==> config.mk <==
export PLATFORM = asap7
export DESIGN_NAME = rv32i_run_ctrl_flat
export DESIGN_NICKNAME = d
export VERILOG_FILES = /design/src/rtl/rv32i_run_ctrl_if.sv /design/src/rtl/rv32i_run_ctrl.sv /design/src/flat_wrapper.sv
export SDC_FILE = /design/constraint.sdc
export NUM_CORES = 1
export LEC_CHECK = 0
export ABC_AREA = 1
export BUFFER_PORTS_ARGS = -buffer_cell BUFx2_ASAP7_75t_R
export CORE_ASPECT_RATIO = 0.5
export CORE_MARGIN = 1
export CORE_UTILIZATION = 38
export CORNER = BC
export CTS_CLUSTER_DIAMETER = 10
export DETAILED_ROUTE_END_ITERATION = 8
export SYNTH_ARGS = -nofsm -noshare
export SYNTH_HDL_FRONTEND = slang
export SYNTH_SLANG_ARGS = --single-unit
==> constraint.sdc <==
# times in ps, capacitances in fF
create_clock -name clk_RV -period 350 [get_ports clk_RV]
set_clock_uncertainty 20 [all_clocks]
set_input_delay 35 -clock clk_RV [delete_from_list [all_inputs] [get_ports clk_RV]]
set_output_delay 35 -clock clk_RV [all_outputs]
set_load 10 [all_outputs]
==> src/rtl/rv32i_run_ctrl_if.sv <==
// Run-controller bus: start request and core observation in, status out.
// master = top level / testbench, slave = rv32i_run_ctrl.
interface rv32i_run_ctrl_if #(
    parameter int unsigned CNT_W = 32
);
    logic             start;
    logic [31:0]      instruccion;
    logic [31:0]      pc;
    logic             core_reset;
    logic             core_en;
    logic             busy;
    logic             done;
    logic             timeout;
    logic [1:0]       halt_cause;
    logic [CNT_W-1:0] cycle_cnt;
    logic [CNT_W-1:0] instr_cnt;

    modport master (
        output start, instruccion, pc,
        input  core_reset, core_en, busy, done, timeout,
        input  halt_cause, cycle_cnt, instr_cnt
    );

    modport slave (
        input  start, instruccion, pc,
        output core_reset, core_en, busy, done, timeout,
        output halt_cause, cycle_cnt, instr_cnt
    );
endinterface

==> src/rtl/rv32i_run_ctrl.sv <==
// Run controller for rv32i: reset sequencing, execute gating, counters, halt/timeout.
// Ports: clk_RV, reset (async, active-high), bus (rv32i_run_ctrl_if.slave).
module rv32i_run_ctrl #(
    parameter int unsigned RST_CYCLES  = 4,
    parameter int unsigned MAX_CYCLES  = 2000,
    parameter int unsigned CNT_W       = 32,
    parameter logic [2:0]  HALT_EN     = 3'b111,
    parameter int unsigned LOOP_REPEAT = 2
) (
    input  logic               clk_RV,
    input  logic               reset,
    rv32i_run_ctrl_if.slave    bus
);
    localparam logic [31:0] EBREAK = 32'h0010_0073;
    localparam logic [31:0] ECALL  = 32'h0000_0073;

    localparam int unsigned RCW = $clog2(RST_CYCLES + 1);
    localparam int unsigned LCW = $clog2(LOOP_REPEAT + 1);

    localparam logic [RCW-1:0]   RST_LAST  = RCW'(RST_CYCLES - 1);
    localparam logic [LCW-1:0]   LOOP_LAST = LCW'(LOOP_REPEAT - 1);
    localparam logic [LCW-1:0]   LOOP_MAX  = LCW'(LOOP_REPEAT);
    localparam logic [CNT_W-1:0] CNT_LAST  =
        CNT_W'(MAX_CYCLES == 0 ? 0 : MAX_CYCLES - 1);

    typedef enum logic [1:0] {IDLE, RST, RUN, DONE} state_t;

    state_t           state;
    logic [RCW-1:0]   rst_cnt;
    logic [LCW-1:0]   loop_cnt;
    logic [31:0]      prev_pc;
    logic             have_prev;
    logic             core_reset;
    logic             core_en;
    logic             busy;
    logic             done;
    logic             timeout;
    logic [1:0]       halt_cause;
    logic [CNT_W-1:0] cycle_cnt;
    logic [CNT_W-1:0] instr_cnt;

    logic       is_ebreak;
    logic       is_ecall;
    logic       same_pc;
    logic       is_loop;
    logic       tmo_hit;
    logic       halt;
    logic [1:0] cause_n;

    assign bus.core_reset = core_reset;
    assign bus.core_en    = core_en;
    assign bus.busy       = busy;
    assign bus.done       = done;
    assign bus.timeout    = timeout;
    assign bus.halt_cause = halt_cause;
    assign bus.cycle_cnt  = cycle_cnt;
    assign bus.instr_cnt  = instr_cnt;

    // loop_cnt holds how many consecutive repeats preceded this cycle,
    // so the current repeat is the LOOP_REPEAT-th one when it reaches LOOP_LAST.
    always_comb begin
        is_ebreak = HALT_EN[0] && (bus.instruccion == EBREAK);
        is_ecall  = HALT_EN[1] && (bus.instruccion == ECALL);
        same_pc   = have_prev && (bus.pc == prev_pc);
        is_loop   = HALT_EN[2] && same_pc && (loop_cnt >= LOOP_LAST);
        tmo_hit   = (MAX_CYCLES != 0) && (cycle_cnt == CNT_LAST);
        halt      = is_ebreak || is_ecall || is_loop;
        cause_n   = 2'd0;
        if (is_ebreak) begin
            cause_n = 2'd1;
        end else if (is_ecall) begin
            cause_n = 2'd2;
        end else if (is_loop) begin
            cause_n = 2'd3;
        end
    end

    always_ff @(posedge clk_RV or posedge reset) begin
        if (reset) begin
            state      <= IDLE;
            rst_cnt    <= '0;
            loop_cnt   <= '0;
            prev_pc    <= '0;
            have_prev  <= 1'b0;
            core_reset <= 1'b1;
            core_en    <= 1'b0;
            busy       <= 1'b0;
            done       <= 1'b0;
            timeout    <= 1'b0;
            halt_cause <= 2'd0;
            cycle_cnt  <= '0;
            instr_cnt  <= '0;
        end else begin
            case (state)
                IDLE, DONE: begin
                    if (bus.start) begin
                        state      <= RST;
                        core_reset <= 1'b1;
                        core_en    <= 1'b0;
                        busy       <= 1'b1;
                        done       <= 1'b0;
                        timeout    <= 1'b0;
                        halt_cause <= 2'd0;
                        cycle_cnt  <= '0;
                        instr_cnt  <= '0;
                        rst_cnt    <= '0;
                        loop_cnt   <= '0;
                        have_prev  <= 1'b0;
                    end
                end
                RST: begin
                    if (rst_cnt == RST_LAST) begin
                        state      <= RUN;
                        core_reset <= 1'b0;
                        core_en    <= 1'b1;
                    end else begin
                        rst_cnt <= rst_cnt + 1'b1;
                    end
                end
                RUN: begin
                    if (!(&cycle_cnt)) begin
                        cycle_cnt <= cycle_cnt + 1'b1;
                    end
                    if ((bus.instruccion != 32'h0) && !(&instr_cnt)) begin
                        instr_cnt <= instr_cnt + 1'b1;
                    end
                    prev_pc   <= bus.pc;
                    have_prev <= 1'b1;
                    if (!same_pc) begin
                        loop_cnt <= '0;
                    end else if (loop_cnt != LOOP_MAX) begin
                        loop_cnt <= loop_cnt + 1'b1;
                    end
                    if (halt || tmo_hit) begin
                        state      <= DONE;
                        core_en    <= 1'b0;
                        busy       <= 1'b0;
                        done       <= 1'b1;
                        timeout    <= tmo_hit;
                        halt_cause <= cause_n;
                    end
                end
            endcase
        end
    end
endmodule

==> src/flat_wrapper.sv <==
// flat-port wrapper written by rule: the top's interface ports become plain ports
module rv32i_run_ctrl_flat 
#(
    parameter int unsigned RST_CYCLES  = 4,
    parameter int unsigned MAX_CYCLES  = 2000,
    parameter int unsigned CNT_W       = 32,
    parameter logic [2:0]  HALT_EN     = 3'b111,
    parameter int unsigned LOOP_REPEAT = 2
)
  (clk_RV, reset, bus_start, bus_instruccion, bus_pc, bus_core_reset, bus_core_en, bus_busy, bus_done, bus_timeout, bus_halt_cause, bus_cycle_cnt, bus_instr_cnt);
  rv32i_run_ctrl_if #(.CNT_W(CNT_W)) bus_i ();
  input  logic clk_RV;
  input  logic reset;
  input wire logic [$bits(bus_i.start)-1:0] bus_start;
  input wire logic [$bits(bus_i.instruccion)-1:0] bus_instruccion;
  input wire logic [$bits(bus_i.pc)-1:0] bus_pc;
  output wire logic [$bits(bus_i.core_reset)-1:0] bus_core_reset;
  output wire logic [$bits(bus_i.core_en)-1:0] bus_core_en;
  output wire logic [$bits(bus_i.busy)-1:0] bus_busy;
  output wire logic [$bits(bus_i.done)-1:0] bus_done;
  output wire logic [$bits(bus_i.timeout)-1:0] bus_timeout;
  output wire logic [$bits(bus_i.halt_cause)-1:0] bus_halt_cause;
  output wire logic [$bits(bus_i.cycle_cnt)-1:0] bus_cycle_cnt;
  output wire logic [$bits(bus_i.instr_cnt)-1:0] bus_instr_cnt;
  assign bus_i.start = bus_start;
  assign bus_i.instruccion = bus_instruccion;
  assign bus_i.pc = bus_pc;
  assign bus_core_reset = bus_i.core_reset;
  assign bus_core_en = bus_i.core_en;
  assign bus_busy = bus_i.busy;
  assign bus_done = bus_i.done;
  assign bus_timeout = bus_i.timeout;
  assign bus_halt_cause = bus_i.halt_cause;
  assign bus_cycle_cnt = bus_i.cycle_cnt;
  assign bus_instr_cnt = bus_i.instr_cnt;
  rv32i_run_ctrl #(.RST_CYCLES(RST_CYCLES), .MAX_CYCLES(MAX_CYCLES), .CNT_W(CNT_W), .HALT_EN(HALT_EN), .LOOP_REPEAT(LOOP_REPEAT)) u_core (.clk_RV(clk_RV), .reset(reset), .bus(bus_i));
endmodule
==> results of run 1 <==
## cells by family after synthesis
| logic type | count (synthesis) | synth area share [%] |
|---|---|---|
| AO/OA/AOI/OAI | 160 | 13.7 |
| flip-flops | 111 | 34.4 |
| XOR/XNOR | 14 | 1.83 |
| buffers and inverters | 165 | 7.29 |
| AND/OR/NAND/NOR | 549 | 42.8 |
| other | 1 | 0.0357 |
## power by group through the flow
stage,combinational (mW),sequential (mW),clock (mW)
6_report,1.20,0.642,0.325
5_1_grt,1.26,0.651,0.344
4_1_cts,1.20,0.643,0.331
3_5_place_dp,1.18,0.651,0
3_3_place_gp,1.18,0.649,0
2_1_floorplan,1.09,0.620,0
## final cells by class
type	count	area (um2)
clock buffers	10	1.75
clock inverters	5	0.904
fillers	1713	169
inverters	133	6.09
multi-input cells	723	71.4
flip-flops and latches	111	42.1
well taps	116	3.38
tie cells	111	4.86
repair buffers	206	15.4
## worst max-delay path, delay by kind of cell, from the launching register on
kind,cells,cell delay (ps)
AND/OR/NAND/NOR,9,164
flip-flops,1,57
buffers and inverters,1,31
AO/OA/AOI/OAI,1,19
## sequential cells by signal (all words and copies together) (netlist names), 2 cells and up
signal,cells
u_core.rst_cnt,3
u_core.state,2
u_core.loop_cnt,2
u_core.bus.instr_cnt,32
u_core.bus.cycle_cnt,32
u_core.bus.halt_cause,2
u_core.prev_pc,32
## layout by cell type, fill, tap and decap left out, types with 19 or more instances in the layout
cell,count
AND2x2,27
AND3x1,47
AO21x1,68
AOI21x1,27
BUFx2,193
DFFASRHQNx1,111
INVx1,114
INVx2,19
NAND2x1,237
NAND3x1,25
NOR2x1,162
OAI21x1,42
TIEHIx1,111
## stage by stage
step	setup slack [ps]	power (mW)	util [%]	hold WS [ps]	std cells
detailed placement	42.2	1.83	44.3	18.4	1344
finish	40.3	2.16	46.4	2.59	1415
CTS	40.4	2.17	46.4	0.00947	1415
floorplan	5.39	1.71	-	16.8	1110
global placement	49.0	1.83	44.3	18.0	1344
global route	26.3	2.25	46.4	0.106	1415
## metal layers
| metal | global-route usage, % | wire length [um] | vias to the layer above |
|---|---|---|---|
| M1 | - | - | 3616 |
| M2 | 17.6 | 1050 | 5018 |
| M3 | 18.3 | 1410 | 394 |
| M4 | 1.90 | 145 | 126 |
| M5 | 2.13 | 112 | 0 |
| M6 | 0 | 0 | 0 |
| M7 | 0 | 0 | - |
## how the worst max path moves through the flow
stage	slack, ps	startpoint	cells past startpoint	end
6_report	40	u_core.bus.instr_cnt[3]$_DFFE_PP0P_	11	u_core.bus.instr_cnt[4]$_DFFE_PP0P_
5_1_grt	26	u_core.bus.instr_cnt[3]$_DFFE_PP0P_	11	u_core.bus.instr_cnt[24]$_DFFE_PP0P_
4_1_cts	40	u_core.bus.instr_cnt[3]$_DFFE_PP0P_	11	u_core.bus.instr_cnt[4]$_DFFE_PP0P_
3_5_place_dp	42	u_core.bus.instr_cnt[3]$_DFFE_PP0P_	11	u_core.bus.instr_cnt[7]$_DFFE_PP0P_
3_3_place_gp	49	u_core.bus.instr_cnt[3]$_DFFE_PP0P_	11	u_core.bus.instr_cnt[8]$_DFFE_PP0P_
2_1_floorplan	5	reset	1	u_core.bus.core_reset$_DFFE_PP1P_
==> reports/metrics.yaml, run 1 <==
pwr-share-clk_pct: 15.0
fmax_mhz: 3230
drcViolationCount: 0
final.setup.tns_ps: 0
seq_area_frac_synth_pct: 34.4
holdPathStages: 3
cts_hold_buf: 56
cts_buffers: 9
setup_viol: 0
grtUsageTotal_pct: 8.26
grt_pass1_wl_um: 4290
wire_per_inst_um: 1.92
syn-instance-count: 1000
synthArstFlopShare_pct: 100
yosys-top-cells-count: "237 x NAND2x1, 163 x NOR2x1, 115 x INVx1"
crit-reg2reg-launch: "u_core.bus.instr_cnt[3]$_DFFE_PP0P_"
clock_latency_ps: 45
switchingPower_mw: 1.10
required_ps: 363
synth_area_um2: 122
syn_to_final_growth_pct: 19.2
cts_tree: "built"
synth_top_flop_cell: "DFFASRHQNx1"
share_seq_of_total_power_pct: 29.7
holdPathEnd: "u_core.prev_pc[17]$_DFFE_PP0P_"
synth.area.top_cells: "DFFASRHQNx1 34%, NAND2x1 17%, NOR2x1 12%"
routed_wl_um: 2720
placementRows: 46
maxSlewViolCount: 0
yosys_warnings: 1
hold_path_class: "in -> reg"
grt_pass1_vias: 8833
core-area_um2: 315
ys_types: 30
dieArea_um2: 402
viasPerCell: 6.47
ctsLongestPathBuffers: 2
drive_gt1_share_pct: 23.9
r2r_cells: 11
switching_share_pct: 50.8
final_nets: 1362
grt.overflow.total: 0
layout_min_cycle_time_ps: 310
tightest_slew_ps: 163
ff2ff_setup_slack_ps: 40
cpMaxStageDelayCell: "DFFASRHQNx1"
power_frac_comb_pct: 55.3
critPathMaxFanout: 11
holdCritStartpoint: "bus_pc[17]"
powerDensity_nw_per_um2: 14800
max_stage_delay_ps: 57
synth_top_area_cell: "DFFASRHQNx1"
netlist.area_leader.share_pct: 34.4
max_slew_margin_pct: 49.2
num_vias: 9154
postRouteAntennaNets: 0
clk_pin_slew_ps: 16
post-route-period-util_pct: 88.5
design_area_um2: 146
path_cells: "NOR2x2 > NAND3x2 > NOR3x2 > NAND2x2 > NOR2x2 > NAND3x2 > OAI21x1 > NAND2x2 > BUFx3 > NAND2x1 > NAND2x1"
hold_viol: 0
ioPinCount: 138
dp.final_hpwl_um: 2080
outcome: "complete, no violations"
worst-endpoint-arrival_ps: 322
path_class: "reg -> reg"
worst_setup_path_end_kind: "flop"
cts_sinks: 111
io_buffers: 137
diodes: 0
firstDrtPassIters: 3
peakVddDrop_v: 0.00459
clockRootBuffer: "BUFx8"
cts.htree.levels: 3
worstSetupStartpointType: "flop"
ys_ff_latch: 111
p_int_mw: 1.07
postCtsSetupBuffers: 0
rsz0062_at_grt: "false"
drtIter0Drc: 102
placed_area_um2: 139
die_y_um: 14.7
die_x_um: 27.4
power.leakage_nw: 74.3
avgSynthCellArea_um2: 0.122
grt_max_degree: 71
yosysMostFrequentCell: "NAND2x1"
place_congestion: 0.555
reg2reg_to: "u_core.bus.instr_cnt[4]$_DFFE_PP0P_"
initial_core_util_pct: 38.9
maxCapViolCount: 0
cts_resized: 0
Power figures use the tool's default switching activity.
==> run 2: changes to the inputs <==
--- a/config.mk
+++ b/config.mk
@@ -7,12 +7,15 @@
 export LEC_CHECK = 0
 export ABC_AREA = 1
 export BUFFER_PORTS_ARGS = -buffer_cell BUFx2_ASAP7_75t_R
+export CELL_PAD_IN_SITES_DETAIL_PLACEMENT = 0
+export CELL_PAD_IN_SITES_GLOBAL_PLACEMENT = 2
 export CORE_ASPECT_RATIO = 0.5
 export CORE_MARGIN = 1
-export CORE_UTILIZATION = 38
+export CORE_UTILIZATION = 34
 export CORNER = BC
 export CTS_CLUSTER_DIAMETER = 10
 export DETAILED_ROUTE_END_ITERATION = 8
+export PLACE_DENSITY_LB_ADDON = 0.1
 export SYNTH_ARGS = -nofsm -noshare
 export SYNTH_HDL_FRONTEND = slang
 export SYNTH_SLANG_ARGS = --single-unit
==> constraint.sdc (replaced) <==
# times in ps, capacitances in fF
create_clock -name clk_RV -period 266 [get_ports clk_RV]
set_clock_uncertainty 20 [all_clocks]
set_input_delay 39.9 -clock clk_RV [delete_from_list [all_inputs] [get_ports clk_RV]]
set_output_delay 39.9 -clock clk_RV [all_outputs]
set_load 10 [all_outputs]
==> reports/metrics.yaml, run 2 (synthesized netlist as in run 1, its figures left out) <==
hold_viol: 0  # unchanged
tightest_slew_ps: 118  # was 163 ps
r2r_cells: 10  # was 11
peakVddDrop_v: 0.00610  # was 0.00459 V
dp.final_hpwl_um: 2220  # was 2080 um
reg2reg_to: "u_core.bus.instr_cnt[19]$_DFFE_PP0P_"  # was u_core.bus.instr_cnt[4]$_DFFE_PP0P_
worst-endpoint-arrival_ps: 270  # was 322 ps
power_frac_comb_pct: 57.4  # was 55.3%
final_nets: 1386  # was 1362
ctsLongestPathBuffers: 2  # unchanged
place_congestion: 0.574  # was 0.555
grt.overflow.total: 0  # unchanged
initial_core_util_pct: 34.5  # was 38.9%
worst_setup_path_end_kind: "flop"  # unchanged
viasPerCell: 6.37  # was 6.47
path_class: "reg -> reg"  # unchanged
switching_share_pct: 50.1  # was 50.8%
pwr-share-clk_pct: 14.7  # was 15.0%
clk_pin_slew_ps: 17  # was 16 ps
timing.hold.ws_ps: 2.22  # was 2.59 ps
maxSlewViolCount: 0  # unchanged
dieArea_um2: 445  # was 402 um2
drcViolationCount: 0  # unchanged
maxCapViolCount: 0  # unchanged
num_vias: 9217  # was 9154
grtUsageTotal_pct: 7.88  # was 8.26%
power.leakage_nw: 79.0  # was 74.3 nW
die_y_um: 15.4  # was 14.7 um
max_slew_margin_pct: 63.2  # was 49.2%
io_buffers: 137  # unchanged
outcome: "complete, no violations"  # unchanged
firstDrtPassIters: 3  # unchanged
required_ps: 279  # was 363 ps
ff2ff_setup_slack_ps: 9  # was 40 ps
wire_per_inst_um: 1.97  # was 1.92 um
clock_latency_ps: 47  # was 45 ps
drtIter0Drc: 151  # was 102
placed_cells: 1382  # was 1344
routed_wl_um: 2850  # was 2720 um
fmax_mhz: 3890  # was 3230 MHz
cts_buffers: 9  # unchanged
critPathMaxFanout: 19  # was 11
share_seq_of_total_power_pct: 27.9  # was 29.7%
powerDensity_nw_per_um2: 19700  # was 14800 nW/um2
cts_sinks: 111  # unchanged
cts.htree.levels: 3  # unchanged
drive_gt1_share_pct: 26.6  # was 23.9%
diodes: 0  # unchanged
grt_pass1_vias: 8881  # was 8833
switchingPower_mw: 1.47  # was 1.10 mW
postRouteAntennaNets: 0  # unchanged
hold_path_class: "in -> async"  # was in -> reg
core-area_um2: 354  # was 315 um2
post-route-period-util_pct: 96.7  # was 88.5%
placementRows: 49  # was 46
crit-reg2reg-launch: "u_core.bus.instr_cnt[4]$_DFFE_PP0P_"  # was u_core.bus.instr_cnt[3]$_DFFE_PP0P_
syn_to_final_growth_pct: 21.8  # was 19.2%
layout.cells.non_filler: 1446  # was 1415
die_x_um: 28.8  # was 27.4 um
rsz0062_at_grt: "true"  # was false
ioPinCount: 138  # unchanged
reg_top3: "u_core.bus.cycle_cnt x32, u_core.bus.instr_cnt x32, u_core.prev_pc x32"  # unchanged
layout_min_cycle_time_ps: 257  # was 310 ps
num-fill-cells: 1972  # was 1713
final_common_cell: "NAND2x1"  # unchanged
final_cell_mix: "232 x NAND2x1, 180 x BUFx2, 162 x NOR2x1"  # was 237 x NAND2x1, 193 x BUFx2, 162 x NOR2x1
cts_tree: "built"  # unchanged
p_int_mw: 1.47  # was 1.07 mW
grt_max_degree: 42  # was 71
clockRootBuffer: "BUFx8"  # unchanged
setup_viol: 0  # unchanged
grt_pass1_wl_um: 4490  # was 4290 um
worstSetupStartpointType: "flop"  # unchanged
-- run 2: worst max-delay path by stage --
stage,from,endpoint,slack (ps),cells past startpoint
detailed placement,u_core.bus.instr_cnt[0]$_DFFE_PP0P_,u_core.bus.instr_cnt[26]$_DFFE_PP0P_,6,11
global placement,u_core.bus.instr_cnt[4]$_DFFE_PP0P_,u_core.bus.instr_cnt[11]$_DFFE_PP0P_,8,10
global route,u_core.bus.instr_cnt[0]$_DFFE_PP0P_,u_core.bus.instr_cnt[17]$_DFFE_PP0P_,-0.9,11
CTS,u_core.bus.instr_cnt[13]$_DFFE_PP0P_,u_core.bus.instr_cnt[17]$_DFFE_PP0P_,2,11
finish,u_core.bus.instr_cnt[4]$_DFFE_PP0P_,u_core.bus.instr_cnt[19]$_DFFE_PP0P_,9,10
floorplan,u_core.bus.instr_cnt[6]$_DFFE_PP0P_,u_core.bus.instr_cnt[17]$_DFFE_PP0P_,-6,11
-- run 2: critical path, stage by stage, from the launching register on --
cell and delay, ps:
DFFASRHQNx1 50, NOR2x2 16, NAND3x2 12, NOR3x2 12
BUFx3 19, AND4x1 31, NAND3x1 15, AOI21x1 15
BUFx6f 24, NAND2x1 11, NAND2x1 10
-- run 2: stage by stage --
stage / power [mW] / setup slack, ps / utilization [%] / setup TNS [ps] / instance area [um2]
floorplan: 2.25 / -5.67 / - / -179 / 128
global placement: 2.50 / 8.23 / 40.3 / 0 / 143
finish: 2.94 / 8.76 / 42.1 / 0 / 149
global route: 3.07 / -0.929 / 42.1 / -1.24 / 149
CTS: 2.95 / 2.06 / 41.9 / 0 / 149
detailed placement: 2.50 / 5.66 / 40.3 / 0 / 143
-- run 2: area by class of cell --
class,instances,area [um2],area share [%]
multi-input cells,723,71.9,48.2
flip-flops and latches,111,42.1,28.2
repair buffers,230,17.9,12.0
inverters,133,6.33,4.24
tie cells,111,4.86,3.26
well taps,123,3.59,2.40
clock buffers,10,1.81,1.21
clock inverters,5,0.700,0.469
-- run 2: power groups by stage --
stage | Clock, mW | Combinational (mW) | Sequential [mW]
6_report | 0.432 | 1.69 | 0.819
5_1_grt | 0.462 | 1.78 | 0.831
4_1_cts | 0.443 | 1.69 | 0.822
3_5_place_dp | 0 | 1.67 | 0.834
3_3_place_gp | 0 | 1.67 | 0.832
2_1_floorplan | 0 | 1.44 | 0.814
-- run 2: what timing repair did --
action / in CTS / in global routing
gates resized for setup: 0 / 3
setup endpoints to repair: 0 / 45
hold buffers: 43 / 0
setup buffers: 0 / 6
endpoints found under the hold margin: 54 / 0
-- run 2: per-layer routing --
| layer | GRT usage, % | wire, um | up-vias |
|---|---|---|---|
| M6 | 0 | 0 | 0 |
| M5 | 2.22 | 123 | 0 |
| M4 | 2.08 | 119 | 131 |
| M2 | 17.1 | 1140 | 5142 |
| M1 | - | - | 3664 |
| M3 | 16.7 | 1470 | 280 |
| M7 | 0 | 0 | - |
==> run 3: changes to the inputs <==
--- a/config.mk
+++ b/config.mk
@@ -5,7 +5,6 @@
 export SDC_FILE = /design/constraint.sdc
 export NUM_CORES = 1
 export LEC_CHECK = 0
-export ABC_AREA = 1
 export BUFFER_PORTS_ARGS = -buffer_cell BUFx2_ASAP7_75t_R
 export CELL_PAD_IN_SITES_DETAIL_PLACEMENT = 0
 export CELL_PAD_IN_SITES_GLOBAL_PLACEMENT = 2
==> reports/metrics.yaml, run 3 <==
routed_wl_um: 2790  # was 2850 um
avgSynthCellArea_um2: 0.138  # was 0.122 um2
reg_top3: "u_core.bus.cycle_cnt x32, u_core.bus.instr_cnt x32, u_core.prev_pc x32"  # unchanged
drtIter0Drc: 168  # was 151
synth.area.top_cells: "DFFASRHQNx1 42%, NAND2x1 5.0%, OA21x2 4.7%"  # was DFFASRHQNx1 34%, NAND2x1 17%, NOR2x1 12%
final_common_cell: "BUFx2"  # was NAND2x1
cts.htree.levels: 3  # unchanged
synth_area_um2: 100  # was 122 um2
hold_path_class: "in -> async"  # unchanged
timing.hold.ws_ps: -1.55  # was 2.22 ps
post-route-util_pct: 45.7  # was 42.1%
violations: "negative hold slack"
worst_setup_path_end_kind: "flop"  # unchanged
grtUsageTotal_pct: 9.08  # was 7.88%
synth_comb_area_leader: "simple AND/OR/NAND/NOR gates"  # unchanged
outcome: "complete, but fails checks"  # was complete, no violations
placementRows: 44  # was 49
die_x_um: 26.3  # was 28.8 um
die_y_um: 14.1  # was 15.4 um
regArea_um2: 42.1  # unchanged
yosysMostFrequentCell: "DFFASRHQNx1"  # was NAND2x1
maxCapViolCount: 0  # unchanged
share_seq_of_total_power_pct: 42.4  # was 27.9%
multi_input_area_um2: 51.6  # was 71.9 um2
endpoint: "u_core.bus.instr_cnt[17]$_DFFE_PP0P_"  # was u_core.bus.instr_cnt[19]$_DFFE_PP0P_
powerDensity_nw_per_um2: 8660  # was 19700 nW/um2
hold_viol: 2  # was 0
cp_common_cell: "OR4x1"  # was NAND2x1
max_slew_margin_pct: 67.8  # was 63.2%
synthArstFlopShare_pct: 100  # unchanged
synth_top_area_cell: "DFFASRHQNx1"  # unchanged
drcViolationCount: 0  # unchanged
netlist.area_leader.share_pct: 42.0  # was 34.4%
max_stage_delay_ps: 45  # was 50 ps
syn-instance-count: 726  # was 1000
diodes: 0  # unchanged
grt_pass1_wl_um: 4250  # was 4490 um
ff2ff_setup_slack_ps: 2  # was 9 ps
layout_min_cycle_time_ps: 264  # was 257 ps
num-fill-cells: 1569  # was 1972
viasPerCell: 7.42  # was 6.37
ys_types: 41  # was 30
postRouteAntennaNets: 0  # unchanged
synthAdderAreaFrac_pct: 0.262  # was 0%
wire_per_inst_um: 2.33  # was 1.97 um
firstDrtPassIters: 4  # was 3
crit_start: "u_core.bus.instr_cnt[2]$_DFFE_PP0P_"  # was u_core.bus.instr_cnt[4]$_DFFE_PP0P_
seq_area_frac_synth_pct: 42.0  # was 34.4%
path_buf_inv: 1  # was 2
fin_ws_ps: 1.65  # was 8.76 ps
post-route-period-util_pct: 99.4  # was 96.7%
synth-compound-area-share_pct: 21.7  # was 13.7%
worstSetupStartpointType: "flop"  # unchanged
power.leakage_nw: 84.4  # was 79.0 nW
grt_max_degree: 29  # was 42
switchingPower_mw: 0.378  # was 1.47 mW
core-area_um2: 287  # was 354 um2
grt_pass1_vias: 8162  # was 8881
synth-xor-area-share_pct: 2.08  # was 1.83%
drive_gt1_share_pct: 40.6  # was 26.6%
final_nets: 1171  # was 1386
clk_pin_slew_ps: 19  # was 17 ps
num_vias: 8878  # was 9217
switching_share_pct: 33.3  # was 50.1%
setup_viol: 0  # unchanged
required_ps: 286  # was 279 ps
cpMaxStageDelayCell: "DFFASRHQNx1"  # unchanged
peakVddDrop_v: 0.00362  # was 0.00610 V
synth_top_flop_cell: "DFFASRHQNx1"  # unchanged
path_class: "reg -> reg"  # unchanged
clock_latency_ps: 47  # about the same
yosys-top-cells-count: "111 x DFFASRHQNx1, 94 x INVx1, 57 x NAND2x1"  # was 237 x NAND2x1, 163 x NOR2x1, 115 x INVx1
io_buffers: 137  # unchanged
clockRootBuffer: "BUFx8"  # unchanged
power_frac_comb_pct: 18.6  # was 57.4%
rsz0062_at_grt: "true"  # unchanged
grt.overflow.total: 0  # unchanged
cts_tree: "built"  # unchanged
critPathTopFamily: "simple AND/OR/NAND/NOR gates"  # unchanged
dieArea_um2: 371  # was 445 um2
syn_to_final_growth_pct: 31.1  # was 21.8%
maxSlewViolCount: 0  # unchanged
ctsLongestPathBuffers: 2  # unchanged
fmax_mhz: 3780  # was 3890 MHz
ioPinCount: 138  # unchanged
r2r_cells: 7  # was 10
cts_sinks: 111  # unchanged
pwr-share-clk_pct: 39.0  # was 14.7%
pre_cts_ws_ps: -2.95  # was 5.66 ps
cts_buffers: 9  # unchanged
initial_core_util_pct: 34.8  # was 34.5%
yosys_warnings: 1  # unchanged
synth-simple-area-share_pct: 26.9  # was 42.8%
place_congestion: 0.563  # was 0.574
dp.final_hpwl_um: 2070  # was 2220 um
reg2reg_to: "u_core.bus.instr_cnt[17]$_DFFE_PP0P_"  # was u_core.bus.instr_cnt[19]$_DFFE_PP0P_
cp.depth: 7  # was 10
p_int_mw: 0.759  # was 1.47 mW
path_cells: "OR4x1 > OR3x2 > OR4x1 > OR4x2 > BUFx6f > AO221x1 > OA211x2"  # was NOR2x2 > NAND3x2 > NOR3x2 > BUFx3 > AND4x1 > NAND3x1 > AOI21x1 > BUFx6f > NAND2x1 > NAND2x1
crit-reg2reg-launch: "u_core.bus.instr_cnt[2]$_DFFE_PP0P_"  # was u_core.bus.instr_cnt[4]$_DFFE_PP0P_
final_cell_mix: "187 x BUFx2, 111 x DFFASRHQNx1, 111 x TIEHIx1"  # was 232 x NAND2x1, 180 x BUFx2, 162 x NOR2x1
tightest_slew_ps: 103  # was 118 ps
ys_ff_latch: 111  # unchanged
critPathMaxFanout: 8  # was 19
worst-endpoint-arrival_ps: 285  # was 270 ps
-- run 3: cell type report --
cell class / instances / area share [%]
Clock buffer: 10 / 1.38
Clock inverter: 6 / 0.444
Inverter: 94 / 3.17
Multi-Input combinational cell: 484 / 39.3
Sequential cell: 111 / 32.1
Tap cell: 88 / 1.95
Tie cell: 111 / 3.70
Timing Repair Buffer: 293 / 18.0
-- run 3: cells by family after synthesis --
group | after synthesis
AO/OA/AOI/OAI | 186
XOR/XNOR | 13
adder cells (fa/ha/maj) | 2
buffers and inverters | 130
flip-flops | 111
other | 1
AND/OR/NAND/NOR | 283
-- run 3: worst register-to-register path, stage by stage (launching register included) --
cell and delay, ps:
DFFASRHQNx1 45, OR4x1 32, OR3x2 27, OR4x1 30, OR4x2 37, BUFx6f 18
AO221x1 23, OA211x2 25
-- run 3: worst min-delay path by stage --
stage / from / endpoint / slack [ps] / cells past startpoint
global route: reset / u_core.bus.cycle_cnt[1]$_DFFE_PP0P_ / 0.5 / 3
CTS: bus_pc[30] / u_core.prev_pc[30]$_DFFE_PP0P_ / 0.2 / 3
finish: reset / u_core.bus.cycle_cnt[1]$_DFFE_PP0P_ / -2 / 3
global placement: u_core.have_prev$_DFFE_PP0P_ / u_core.have_prev$_DFFE_PP0P_ / 20 / 1
floorplan: u_core.have_prev$_DFFE_PP0P_ / u_core.have_prev$_DFFE_PP0P_ / 16 / 1
detailed placement: u_core.have_prev$_DFFE_PP0P_ / u_core.have_prev$_DFFE_PP0P_ / 20 / 1
-- run 3: what timing repair did --
item,4_1_cts,5_1_grt
hold buffers,49,0
gates cloned,0,1
hold endpoints to repair,49,0
setup buffers,1,8
endpoints found under the setup margin,4,12
gates resized for setup,0,2
pin swaps,0,9
-- run 3: layer usage --
metal | global-route usage [%] | wire length [um]
M6 | 0 | 0
M7 | 0 | 0
M5 | 2.58 | 118
M2 | 20.9 | 1140
M3 | 17.9 | 1340
M4 | 2.84 | 194
-- run 3: power by group through the flow --
| stage | combinational (mW) | clock, mW | sequential [mW] |
|---|---|---|---|
| floorplan | 0.122 | 0 | 0.501 |
| global placement | 0.195 | 0 | 0.494 |
| finish | 0.212 | 0.443 | 0.482 |
| detailed placement | 0.196 | 0 | 0.494 |
| global route | 0.222 | 0.468 | 0.483 |
| CTS | 0.213 | 0.452 | 0.482 |
-- run 3: per-stage QoR --
step / setup TNS, ps / cells / cell area [um2] / power [mW]
CTS: 0 / 1188 / 130 / 1.15
global route: -28.2 / 1197 / 131 / 1.17
floorplan: -562 / 836 / 106 / 0.623
detailed placement: -8.96 / 1122 / 124 / 0.690
global placement: -0.483 / 1122 / 124 / 0.690
finish: 0 / 1197 / 131 / 1.14
